### src/rtl/mips_pkg.sv
// Shared MIPS decode definitions: instruction field positions, opcode constants,
// the decoded-entry record held by the splitter buffer and its occupancy states.
package mips_pkg;

  localparam int OPC_MSB   = 31;
  localparam int OPC_LSB   = 26;
  localparam int RS_MSB    = 25;
  localparam int RS_LSB    = 21;
  localparam int RT_MSB    = 20;
  localparam int RT_LSB    = 16;
  localparam int RD_MSB    = 15;
  localparam int RD_LSB    = 11;
  localparam int SHAMT_MSB = 10;
  localparam int SHAMT_LSB = 6;
  localparam int FUNCT_MSB = 5;
  localparam int FUNCT_LSB = 0;
  localparam int IMM_MSB   = 15;
  localparam int IMM_LSB   = 0;
  localparam int TGT_MSB   = 25;
  localparam int TGT_LSB   = 0;

  localparam logic [5:0] OPC_RTYPE = 6'h00;

  typedef struct packed {
    logic [5:0]  opcode;
    logic [4:0]  rs;
    logic [4:0]  rt;
    logic [4:0]  rd;
    logic [4:0]  shamt;
    logic [5:0]  funct;
    logic        is_rtype;
    logic [31:0] imm_ext;
    logic [31:0] branch_off;
    logic [31:0] jump_addr;
  } dec_entry_t;

  typedef enum logic [1:0] {
    ST_EMPTY = 2'd0,
    ST_ONE   = 2'd1,
    ST_TWO   = 2'd2
  } buf_state_t;

endpackage

### src/rtl/instr_field_decode.sv
// Combinational split of one instruction word into its decoded entry.
// Build option IMM_SIGN_EXT_EN selects sign (defined) or zero (default) immediate extension.
module instr_field_decode
  import mips_pkg::*;
(
  input  logic [31:0] instr,
  input  logic [3:0]  pc_hi,
  output dec_entry_t  dec
);

  logic [31:0] imm_ext;

`ifdef IMM_SIGN_EXT_EN
  logic signed [15:0] imm_s;
  logic signed [31:0] imm_sext;

  assign imm_s    = $signed(instr[IMM_MSB:IMM_LSB]);
  assign imm_sext = imm_s;
  assign imm_ext  = imm_sext;
`else
  assign imm_ext  = {16'b0, instr[IMM_MSB:IMM_LSB]};
`endif

  always_comb begin
    dec            = '0;
    dec.opcode     = instr[OPC_MSB:OPC_LSB];
    dec.rs         = instr[RS_MSB:RS_LSB];
    dec.rt         = instr[RT_MSB:RT_LSB];
    dec.rd         = instr[RD_MSB:RD_LSB];
    dec.shamt      = instr[SHAMT_MSB:SHAMT_LSB];
    dec.funct      = instr[FUNCT_MSB:FUNCT_LSB];
    dec.is_rtype   = (instr[OPC_MSB:OPC_LSB] == OPC_RTYPE);
    dec.imm_ext    = imm_ext;
    dec.branch_off = {imm_ext[29:0], 2'b00};
    // Jump target keeps the region bits of the delay-slot PC.
    dec.jump_addr  = {pc_hi, instr[TGT_MSB:TGT_LSB], 2'b00};
  end

endmodule

### src/rtl/instr_field_splitter.sv
// Registered instruction decode buffer with a two-entry skid (HEAD/SKID), valid/ready
// on both sides, flush, and a saturating accept counter. Option macro: IMM_SIGN_EXT_EN.
module instr_field_splitter
  import mips_pkg::*;
#(
  parameter int COUNT_W = 16
) (
  input  logic               clk,
  input  logic               rst,
  input  logic               in_valid,
  output logic               in_ready,
  input  logic [31:0]        instr,
  input  logic [31:0]        pc_plus4,
  input  logic               flush,
  output logic               out_valid,
  input  logic               out_ready,
  output logic [5:0]         opcode,
  output logic [4:0]         rs,
  output logic [4:0]         rt,
  output logic [4:0]         rd,
  output logic [4:0]         shamt,
  output logic [5:0]         funct,
  output logic               is_rtype,
  output logic [31:0]        imm_ext,
  output logic [31:0]        branch_off,
  output logic [31:0]        jump_addr,
  output logic [COUNT_W-1:0] instr_count
);

  function automatic logic [COUNT_W-1:0] sat_inc(input logic [COUNT_W-1:0] v);
    return (&v) ? v : v + 1'b1;
  endfunction

  buf_state_t         state_q;
  buf_state_t         state_nxt;
  logic               in_ready_q;
  logic [COUNT_W-1:0] count_q;
  dec_entry_t         dec_p0;
  dec_entry_t         head_p1;
  dec_entry_t         skid_p1;
  logic               accept;
  logic               pop;
  logic               ld_head;
  logic               ld_skid;
  logic               shift;
  logic               unused_pc_lo;

  assign unused_pc_lo = ^pc_plus4[27:0];

  instr_field_decode u_decode (
    .instr (instr),
    .pc_hi (pc_plus4[31:28]),
    .dec   (dec_p0)
  );

  assign in_ready  = in_ready_q;
  assign out_valid = (state_q != ST_EMPTY);
  assign accept    = in_valid & in_ready_q;
  assign pop       = out_valid & out_ready;

  always_comb begin
    state_nxt = state_q;
    ld_head   = 1'b0;
    ld_skid   = 1'b0;
    shift     = 1'b0;
    unique case (state_q)
      ST_EMPTY: begin
        if (accept) begin
          state_nxt = ST_ONE;
          ld_head   = 1'b1;
        end
      end
      ST_ONE: begin
        if (accept && pop) begin
          ld_head = 1'b1;
        end else if (accept) begin
          state_nxt = ST_TWO;
          ld_skid   = 1'b1;
        end else if (pop) begin
          state_nxt = ST_EMPTY;
        end
      end
      ST_TWO: begin
        if (pop) begin
          state_nxt = ST_ONE;
          shift     = 1'b1;
        end
      end
      default: state_nxt = ST_EMPTY;
    endcase
    // Flush wins over any same-cycle transfer; nothing is captured or moved.
    if (flush) begin
      state_nxt = ST_EMPTY;
      ld_head   = 1'b0;
      ld_skid   = 1'b0;
      shift     = 1'b0;
    end
  end

  always_ff @(posedge clk or posedge rst) begin
    if (rst) begin
      state_q    <= ST_EMPTY;
      in_ready_q <= 1'b0;
      count_q    <= '0;
    end else begin
      state_q    <= state_nxt;
      in_ready_q <= (state_nxt != ST_TWO);
      if (accept) begin
        count_q <= sat_inc(count_q);
      end
    end
  end

  // p0 -> p1: decoded word is captured into HEAD or SKID; SKID advances into HEAD on pop.
  always_ff @(posedge clk or posedge rst) begin
    if (rst) begin
      head_p1 <= '0;
      skid_p1 <= '0;
    end else begin
      if (ld_head) begin
        head_p1 <= dec_p0;
      end else if (shift) begin
        head_p1 <= skid_p1;
      end
      if (ld_skid) begin
        skid_p1 <= dec_p0;
      end
    end
  end

  assign opcode      = head_p1.opcode;
  assign rs          = head_p1.rs;
  assign rt          = head_p1.rt;
  assign rd          = head_p1.rd;
  assign shamt       = head_p1.shamt;
  assign funct       = head_p1.funct;
  assign is_rtype    = head_p1.is_rtype;
  assign imm_ext     = head_p1.imm_ext;
  assign branch_off  = head_p1.branch_off;
  assign jump_addr   = head_p1.jump_addr;
  assign instr_count = count_q;

endmodule

### config.mk
export PLATFORM = asap7
export DESIGN_NAME = instr_field_splitter
export DESIGN_NICKNAME = d
export VERILOG_FILES = /design/src/rtl/mips_pkg.sv /design/src/rtl/instr_field_decode.sv /design/src/rtl/instr_field_splitter.sv
export SDC_FILE = /design/constraint.sdc
export NUM_CORES = 1
export LEC_CHECK = 0
export ABC_AREA = 1
export BUFFER_PORTS_ARGS = -buffer_cell BUFx2_ASAP7_75t_R
export CORE_MARGIN = 3
export CORE_UTILIZATION = 52
export CORNER = BC
export DETAILED_ROUTE_END_ITERATION = 7
export GPL_ROUTABILITY_DRIVEN = 0
export PLACE_DENSITY = 0.81
export SLEW_MARGIN = 20
export SYNTH_ARGS = -nofsm -noshare
export SYNTH_HDL_FRONTEND = slang
export SYNTH_SLANG_ARGS = --single-unit
### constraint.sdc
# times in ps, capacitances in fF
create_clock -name clk -period 267 [get_ports clk]
set_input_delay 53.4 -clock clk [delete_from_list [all_inputs] [get_ports clk]]
set_output_delay 53.4 -clock clk [all_outputs]
set_load 0.5 [all_outputs]
### asap7_excerpts/config.mk
# Some lines of asap7/config.mk
# The design's config.mk overrides what is set with ?=.
export DONT_USE_CELLS          = *x1p*_ASAP7* *xp*_ASAP7*
export DONT_USE_CELLS          += SDF* ICG*
export MIN_ROUTING_LAYER       ?= M2
export MIN_CLK_ROUTING_LAYER   ?= M4
export MAX_ROUTING_LAYER       ?= M7
### asap7_excerpts/tech.lef
# Some lines of asap7/lef/asap7_tech_1x_201209.lef
LAYER M2
  TYPE ROUTING ;
  DIRECTION HORIZONTAL ;
  WIDTH 0.018 ;
  PITCH 0.045 0.036 ;
END M2
LAYER M3
  TYPE ROUTING ;
  DIRECTION VERTICAL ;
  PITCH 0.036 ;
  WIDTH 0.018 ;
END M3
LAYER M4
  TYPE ROUTING ;
  DIRECTION HORIZONTAL ;
  PITCH 0.048 ;
  WIDTH 0.024 ;
END M4
LAYER M5
  TYPE ROUTING ;
  DIRECTION VERTICAL ;
  PITCH 0.048 ;
  WIDTH 0.024 ;
END M5
LAYER M6
  TYPE ROUTING ;
  DIRECTION HORIZONTAL ;
  PITCH 0.064 ;
  WIDTH 0.032 ;
END M6
LAYER M7
  TYPE ROUTING ;
  DIRECTION VERTICAL ;
  PITCH 0.064 ;
  WIDTH 0.032 ;
  TYPE ROUTING ;
  DIRECTION VERTICAL ;
END M7
# Some lines of asap7/lef/asap7sc7p5t_28_R_1x_220121a.lef
SITE asap7sc7p5t
  CLASS CORE ;
  SIZE 0.054 BY 0.270 ;
END asap7sc7p5t
### asap7_excerpts/setRC.tcl
# Some lines of asap7/setRC.tcl
# Resistance in kohm and capacitance in fF, per um of wire. Final timing uses extracted values instead.
set_layer_rc -layer M2 -resistance 4.62311E-02 -capacitance 1.84542E-01
set_layer_rc -layer M3 -resistance 3.63251E-02 -capacitance 1.53955E-01
set_layer_rc -layer M4 -resistance 2.03083E-02 -capacitance 1.89434E-01
set_layer_rc -layer M5 -resistance 1.93005E-02 -capacitance 1.71593E-01
set_layer_rc -layer M6 -resistance 1.18619E-02 -capacitance 1.76146E-01
set_layer_rc -layer M7 -resistance 1.25311E-02 -capacitance 1.47030E-01
set_wire_rc -signal -resistance 3.23151E-02 -capacitance 1.73323E-01
set_wire_rc -clock -resistance 5.13971E-02 -capacitance 1.44549E-01
### asap7_excerpts/cells.lib
/* Excerpt of the cell library that the flow read, with its values unchanged. Cells: for some kinds
   of gate, the type with the most instances after synthesis. Some cells of the worst setup path
   after synthesis are included. Delay tables are given for some arcs of that path, cut to the rows
   and columns near its slews and loads. The other tables are samples, cut to their first index
   points. Units and nominal conditions, the same in each file, are given once. Everything else is
   left out. */
/* asap7/lib/NLDM/asap7sc7p5t_AO_RVT_FF_nldm_211120.lib.gz */
library (asap7sc7p5t_AO_RVT_FF_nldm_211120) {
  delay_model : table_lookup;
  capacitive_load_unit (1,ff);
  leakage_power_unit : "1pW";
  time_unit : "1ps";
  voltage_unit : "1V";
  nom_temperature : 0;
  nom_voltage : 0.77;
  operating_conditions (PVT_0P77V_0C) {
    process : 1;
    temperature : 0;
    voltage : 0.77;
  }
  lu_table_template (delay_template_7x7_x1) {
    variable_1 : input_net_transition;
    variable_2 : total_output_net_capacitance;
  }
  cell (AOI21x1_ASAP7_75t_R) {
    area : 0.11664;
    pin (Y) {
      direction : output;
      function : "(!A1 * !B) + (!A2 * !B)";
      timing () {
        related_pin : "A1";
        timing_sense : negative_unate;
        timing_type : combinational;
        cell_rise (delay_template_7x7_x1) {
          index_1 ("5, 10, 20, 40");
          index_2 ("5.76, 11.52, 23.04");
          values ( \
            "20.1556, 34.7842, 63.9627", \
            "21.3279, 36.0135, 65.1987", \
            "23.6446, 38.3999, 67.5834", \
            "28.0893, 42.9824, 72.2318" \
          );
        }
      }
    }
    pin (A1) {
      direction : input;
      capacitance : 1.23979;
    }
    pin (A2) {
      direction : input;
      capacitance : 1.08977;
    }
    pin (B) {
      direction : input;
      capacitance : 1.24162;
    }
  }
}
/* asap7/lib/NLDM/asap7sc7p5t_INVBUF_RVT_FF_nldm_220122.lib.gz */
library (asap7sc7p5t_INVBUF_RVT_FF_nldm_211120) {
  cell (BUFx2_ASAP7_75t_R) {
    area : 0.0729;
    leakage_power () {
      value : 86.9786;
    }
    pin (Y) {
      direction : output;
      function : "A";
    }
    pin (A) {
      direction : input;
      capacitance : 0.577042;
    }
  }
  cell (INVx1_ASAP7_75t_R) {
    area : 0.04374;
    leakage_power () {
      value : 32.6162;
    }
    pin (Y) {
      direction : output;
      function : "!A";
    }
    pin (A) {
      direction : input;
      capacitance : 0.683716;
    }
  }
}
/* asap7/lib/NLDM/asap7sc7p5t_SIMPLE_RVT_FF_nldm_211120.lib.gz */
library (asap7sc7p5t_SIMPLE_RVT_FF_nldm_250407) {
  lu_table_template (delay_template_7x7) {
    variable_1 : input_net_transition;
    variable_2 : total_output_net_capacitance;
  }
  power_lut_template (power_template_7x7) {
    variable_1 : input_transition_time;
    variable_2 : total_output_net_capacitance;
  }
  cell (NAND2x1_ASAP7_75t_R) {
    area : 0.08748;
    cell_leakage_power : 73.0228;
    leakage_power () {
      value : 73.0228;
    }
    pin (Y) {
      direction : output;
      function : "(!A) + (!B)";
      internal_power () {
        related_pin : "B";
        rise_power (power_template_7x7) {
          index_1 ("5, 10, 20");
          index_2 ("0.72, 1.44");
          values ( \
            "0.258992, 0.283162", \
            "0.236216, 0.257186", \
            "0.228164, 0.240709" \
          );
        }
      }
    }
    pin (A) {
      direction : input;
      capacitance : 1.07898;
    }
    pin (B) {
      direction : input;
      capacitance : 1.08055;
    }
  }
  cell (NOR2x2_ASAP7_75t_R) {
    area : 0.1458;
    pin (Y) {
      direction : output;
      function : "(!A * !B)";
      timing () {
        related_pin : "B";
        timing_sense : negative_unate;
        timing_type : combinational;
        cell_fall (delay_template_7x7) {
          index_1 ("20, 40, 80");
          index_2 ("1.44, 2.88, 5.76");
          values ( \
            "8.93499, 11.553, 15.7468", \
            "11.2469, 14.6501, 20.1329", \
            "14.3224, 18.793, 26.023" \
          );
        }
      }
    }
    pin (A) {
      direction : input;
      capacitance : 2.10831;
    }
    pin (B) {
      direction : input;
      capacitance : 2.22658;
    }
  }
  cell (XOR2x2_ASAP7_75t_R) {
    area : 0.16038;
    pin (Y) {
      direction : output;
      function : "(A * !B) + (!A * B)";
      timing () {
        related_pin : "A";
        timing_sense : non_unate;
        timing_type : combinational;
        cell_rise (delay_template_7x7) {
          index_1 ("40, 80");
          index_2 ("1.44, 2.88");
          values ( \
            "31.3886, 34.001", \
            "37.0121, 39.6316" \
          );
        }
      }
    }
    pin (A) {
      direction : input;
      capacitance : 0.995826;
    }
    pin (B) {
      direction : input;
      capacitance : 1.08174;
    }
  }
}
/* asap7/lib/NLDM/asap7sc7p5t_SEQ_RVT_FF_nldm_220123.lib */
library (asap7sc7p5t_SEQ_RVT_FF_nldm_220123) {
  lu_table_template (delay_template_7x7) {
    variable_1 : input_net_transition;
    variable_2 : total_output_net_capacitance;
  }
  cell (DFFASRHQNx1_ASAP7_75t_R) {
    area : 0.37908;
    pin (QN) {
      direction : output;
      function : "IQN";
      timing () {
        related_pin : "CLK";
        timing_sense : non_unate;
        timing_type : rising_edge;
        cell_rise (delay_template_7x7) {
          index_1 ("5, 10");
          index_2 ("5.76, 11.52");
          values ( \
            "55.9834, 72.4464", \
            "57.5094, 74.0094" \
          );
        }
      }
    }
    pin (CLK) {
      direction : input;
      capacitance : 0.503152;
    }
    pin (D) {
      direction : input;
      capacitance : 0.623429;
    }
    pin (RESETN) {
      direction : input;
      capacitance : 0.802909;
    }
    pin (SETN) {
      direction : input;
      capacitance : 1.16446;
    }
    ff (IQN,IQNN) {
      clear : "!SETN";
      clocked_on : "CLK";
      next_state : "!D";
      preset : "!RESETN";
    }
  }
}
After elaboration in Yosys (flattened, before gate mapping)
Index checks and enable logic that the tools add are counted.

word-level totals
  bits in registers = 227
  input port bits = 69
  output and inout bits = 147
  word-level logic and storage cells = 55

cells by class
  $add $sub $neg = 1
  equality and inequality tests = 3
  muxes and demuxes = 19
  bitwise operators = 3
  reductions and logical operators = 7

operator list
  operator               count
  $mux 129               2
  $add 16x1->16 const B  1
  $reduce_and 16->1      1
  $mux 2                 6
  $mux 1                 9
  $logic_not 6->1        1
  $pmux 2 s3             1
  $reduce_bool 2->1      2
  $and 1x1->1            2
  $eq 2x1->1 const B     1
  $eq 2x2->1 const B     1
  $logic_not 2->1        1
  $ne 2x2->1 const B     1
  $pmux 1 s2             1
  $reduce_and 2->1       1
  $logic_and 1x1->1      1
  $not 1->1              1

Logic depth before layout (Yosys ltp)
  depth after elaboration = 8
  gate-level depth with buffers = 8
  depth with buffers taken out = 7

Modules after synthesis
A second synthesis with hierarchy kept.

unflattened totals
  cells, all modules = 1528
  area, all modules = 223.468 um2

modules (own cells, without submodules)
  module                times used  cells an instance  area an instance (um2)  sequential area each (um2)
  instr_field_splitter  1           1394               213.422                 105.005
  instr_field_decode    1           134                10.046                  0.000

Worst setup path after synthesis
OpenSTA, ideal clock, no wires.

  kind = register to register
  from = register count_q[3], in the netlist instr_count[3]
  to = register count_q[0], in the netlist instr_count[0]
  library setup time = 14.8 ps
  arrival time = 178.1 ps
  data required time = 252.2 ps
  slack = 74.1 ps
  cell stages (with the launch flop) = 6
  buffers on the path = 0
  clock period less this slack = 192.9 ps
  cells stage by stage = DFFASRHQNx1 NOR2x2 NAND2x2 NOR2x2 AOI21x1 XOR2x2

between the ends
  cells in the longest elaborated chain, start to end = 3

RTL lines
  what                               line                         text
  start, declared                    instr_field_splitter.sv:37   logic [COUNT_W-1:0] count_q;
  start signal, assigned             instr_field_splitter.sv:109  count_q <= sat_inc(count_q);
  $reduce_and 16->1                  instr_field_splitter.sv:31   return (&v) ? v : v + 1'b1;
  $not 1->1 (no source line)         -
  $reduce_and 2->1 (no source line)  -

Every way passes these cells.
A chain may end at the register's enable or synchronous reset.

Final worst setup path
  from = register count_q[4], in the netlist instr_count[4]
  to = register count_q[0], in the netlist instr_count[0]

Same word-level chain as after synthesis.

Cells and area after synthesis, for the excerpt's cell types
instances and area
  cell type         count  total area (um2)
  NAND2x1           138    12.072
  INVx1             105    4.593
  BUFx2             100    7.290
  DFFASRHQNx1       93     35.254
  AOI21x1           45     5.249
  XOR2x2            10     1.604
  NOR2x2            4      0.583
  other types (16)  148    14.697
  total             643    81.342

Slew, load and delay along the worst setup path after synthesis
OpenSTA, ideal clock, no wires.

launch
  kind = register to register
  launch clock arrival = 0.0 ps

arc by arc
  cell type    pins       edges         input transition (ps)  fanout  load (fF)  cell delay (ps)
  DFFASRHQNx1  CLK -> QN  rise -> rise  0.0                    5       6.28       56.0
  NOR2x2       B -> Y     rise -> fall  46.8                   2       3.51       16.6
  NAND2x2      B -> Y     fall -> rise  19.4                   4       5.35       16.6
  NOR2x2       B -> Y     rise -> fall  23.6                   4       3.39       12.9
  AOI21x1      A1 -> Y    fall -> rise  14.6                   9       12.93      40.7
  XOR2x2       A -> Y     rise -> rise  78.8                   1       0.62       35.4

end of the path
  arrival time = 178.1 ps
  data required time = 252.2 ps
  slack = 74.1 ps

==> impl_metrics.ini <==
[synth]
async_flop_share = 1.00
synth.most_common_cell = NAND2x1
synthCells = 643
yosysSeqAreaShare = 0.433
netlist_area_um2 = 81.3
synth_commonest_cells = NAND2x1, INVx1, BUFx2
synth.avg_cell_area_um2 = 0.127
yosys-top-cells-area = DFFASRHQNx1, NAND2x1, BUFx2
yosysTopAreaCell = DFFASRHQNx1
synth.distinct_cells = 23
synthDominantCellAreaShare = 0.433
synth_seq_cells = 93
synthFlopType = DFFASRHQNx1
yosysWarnings = 1

[routing]
viasPerCell = 5.67
drc = 0
dr.pass1.iters = 4
drt-total-wl_um = 1820
via_count = 5258
ant_nets = 0
wl_per_cell_um = 1.96
drtIter0Drc = 84

[status]
status = completed

[clocking]
cts.htree.levels = 3
tritoncts = built
post_cts_hold_buffer_count = 0
cts_buffers = 9
clock-root-buffer = BUFx4
cts_setup_buffers = 0
ctsResizeCount = 0
cts.sinks = 93
cts_max_path_buffers = 2
clock_latency_ps = 49
clk_pin_slew_ps = 23

[pwr]
p_int_w = 0.00102
power_switching_w = 0.000584
clockPowerShare = 0.190
vdd_ir_drop_max_uv = 4480
power.total_w = 0.00160
seq_power_share = 0.441
switching_share = 0.364
p_comb_frac = 0.369
power.leakage_nw = 48.1
power_density_nw_per_um2 = 16900

[timing]
max_freq_mhz = 4700
whs_ps = 13.6
setup_viol = 0
slew_violations = 0
setup_tns_ps = 0
tightestPinTransition_ps = 92.3
min_period_over_period = 0.797
slew_headroom = 0.712
layout_setup_ws_ps = 54.2
period_needed_ps = 213
final.setup_skew_ps = 3.63
rsz0062_at_grt = no
finalHoldViolations = 0

[critical_path]
worst_r2r_endpoint = instr_count[0]$_DFFE_PP0P_
worst_setup_path_start_kind = register
r2r_slack_ps = 54
critPathLaunch = instr_count[4]$_DFFE_PP0P_
critPathCaptureType = register
critPathKind = reg -> reg
crit_path_end = instr_count[0]$_DFFE_PP0P_
critPathMaxFanout = 9
r2r-start = instr_count[4]$_DFFE_PP0P_
reg2reg_depth = 5
crit_arrival_ps = 252
critPathRequiredTime_ps = 306

[grt]
grt_usage = 0.0641
grt_pass1_wl_um = 2760
grt_max_degree = 40
overflow = 0
grt_pass1_vias = 5035

[layout]
num-nets-final = 901
drive_gt1_frac = 0.333
area_growth_syn_to_layout_pct = 16.7
fillers = 886
design_area_um2 = 94.9
diodes = 0

[place]
portBuffers = 153
hpwlAfterDp_um = 1480
place_ws_ps = 48.8
dpl_cell_area_um2 = 93.0

[floorplanning]
dieArea_um2 = 343
die_y_um = 18.5
die_w_um = 18.5
boundaryPins = 216
start_util = 0.537
core_um2 = 152
num_rows = 45

[job]
drv_cap = 0

[hold_path]
min_from = instr[18]
hp-class = in -> reg
logic make-up after synthesis:
kind of cell,after synthesis,synth area share
flip-flops,93,0.433
other,2,0.00108
buffers and inverters,219,0.169
AND/OR/NAND/NOR,226,0.251
AO/OA/AOI/OAI,93,0.125
XOR/XNOR,10,0.0197
worst min path at each step:
| stage | to | slack (ps) | cells after the start |
|---|---|---|---|
| 2_1_floorplan | instr_count[15]$_DFFE_PP0P_ | 40 | 1 |
| 3_3_place_gp | instr_count[15]$_DFFE_PP0P_ | 41 | 1 |
| 3_5_place_dp | instr_count[15]$_DFFE_PP0P_ | 43 | 1 |
| 4_1_cts | rs[1]$_DFFE_PP0P_ | 12 | 3 |
| 5_1_grt | rs[1]$_DFFE_PP0P_ | 10 | 3 |
| 6_report | rt[2]$_DFFE_PP0P_ | 14 | 3 |
cells in the final DEF, fill, tap and decap left out, drive strengths merged:
master / n
TIEHI: 93
AND3: 3
CKINVDC: 1
OAI21: 8
NAND2: 140
AO21: 5
AOI21: 45
AND4: 3
XOR2: 10
NAND3: 3
OA21: 35
NOR3: 1
INV: 112
TIELO: 34
BUF: 175
AND2: 43
NOR2: 33
DFFASRHQN: 93
power groups by stage:
| stage | clock network [W] | registers (W) | logic [W] |
|---|---|---|---|
| after floorplan | 0 | 0.000711 | 0.000485 |
| after detailed placement | 0 | 0.000722 | 0.000600 |
| final | 0.000304 | 0.000708 | 0.000591 |
| after CTS | 0.000311 | 0.000708 | 0.000603 |
| after global routing | 0.000326 | 0.000715 | 0.000634 |
| after global placement | 0 | 0.000721 | 0.000593 |
critical path, stage by stage (launching register included):
cell	delay (ps)
DFFASRHQNx1	66
NOR2x2	22
NAND2x2	15
NOR2x2	13
AOI21x1	43
XOR2x2	37
area by class of cell:
type,count,area (µm²),share of cell area
Tap cell,90,2.62,0.0277
Tie cell,127,5.55,0.0585
Sequential cell,93,35.3,0.372
Timing Repair Buffer,166,12.6,0.133
Clock inverter,7,0.919,0.00968
Clock buffer,9,0.919,0.00968
Inverter,106,4.72,0.0498
Multi-Input combinational cell,329,32.3,0.341
flip-flops by register name, summed over array words and instances (netlist names), 4 cells and up:
register and cells:
funct 5, instr_count 16, jump_addr 9, opcode 6, rd 4, rs 4
rt 4, shamt 4, skid_p1 37
routing by layer:
metal,track usage,up-vias,wire length [µm]
M5,0.0352,0,164
M2,0.129,2752,627
M7,0,-,0
M1,-,2068,-
M6,0,0,0
M3,0.117,323,781
M4,0.0355,115,242
metrics by stage:
stage	cells	util
detailed placement	911	0.614
global placement	911	0.614
finish	927	0.626
CTS	927	0.626
global route	927	0.626
floorplan	768	-
No activity file was read; power rests on OpenSTA's default activity.
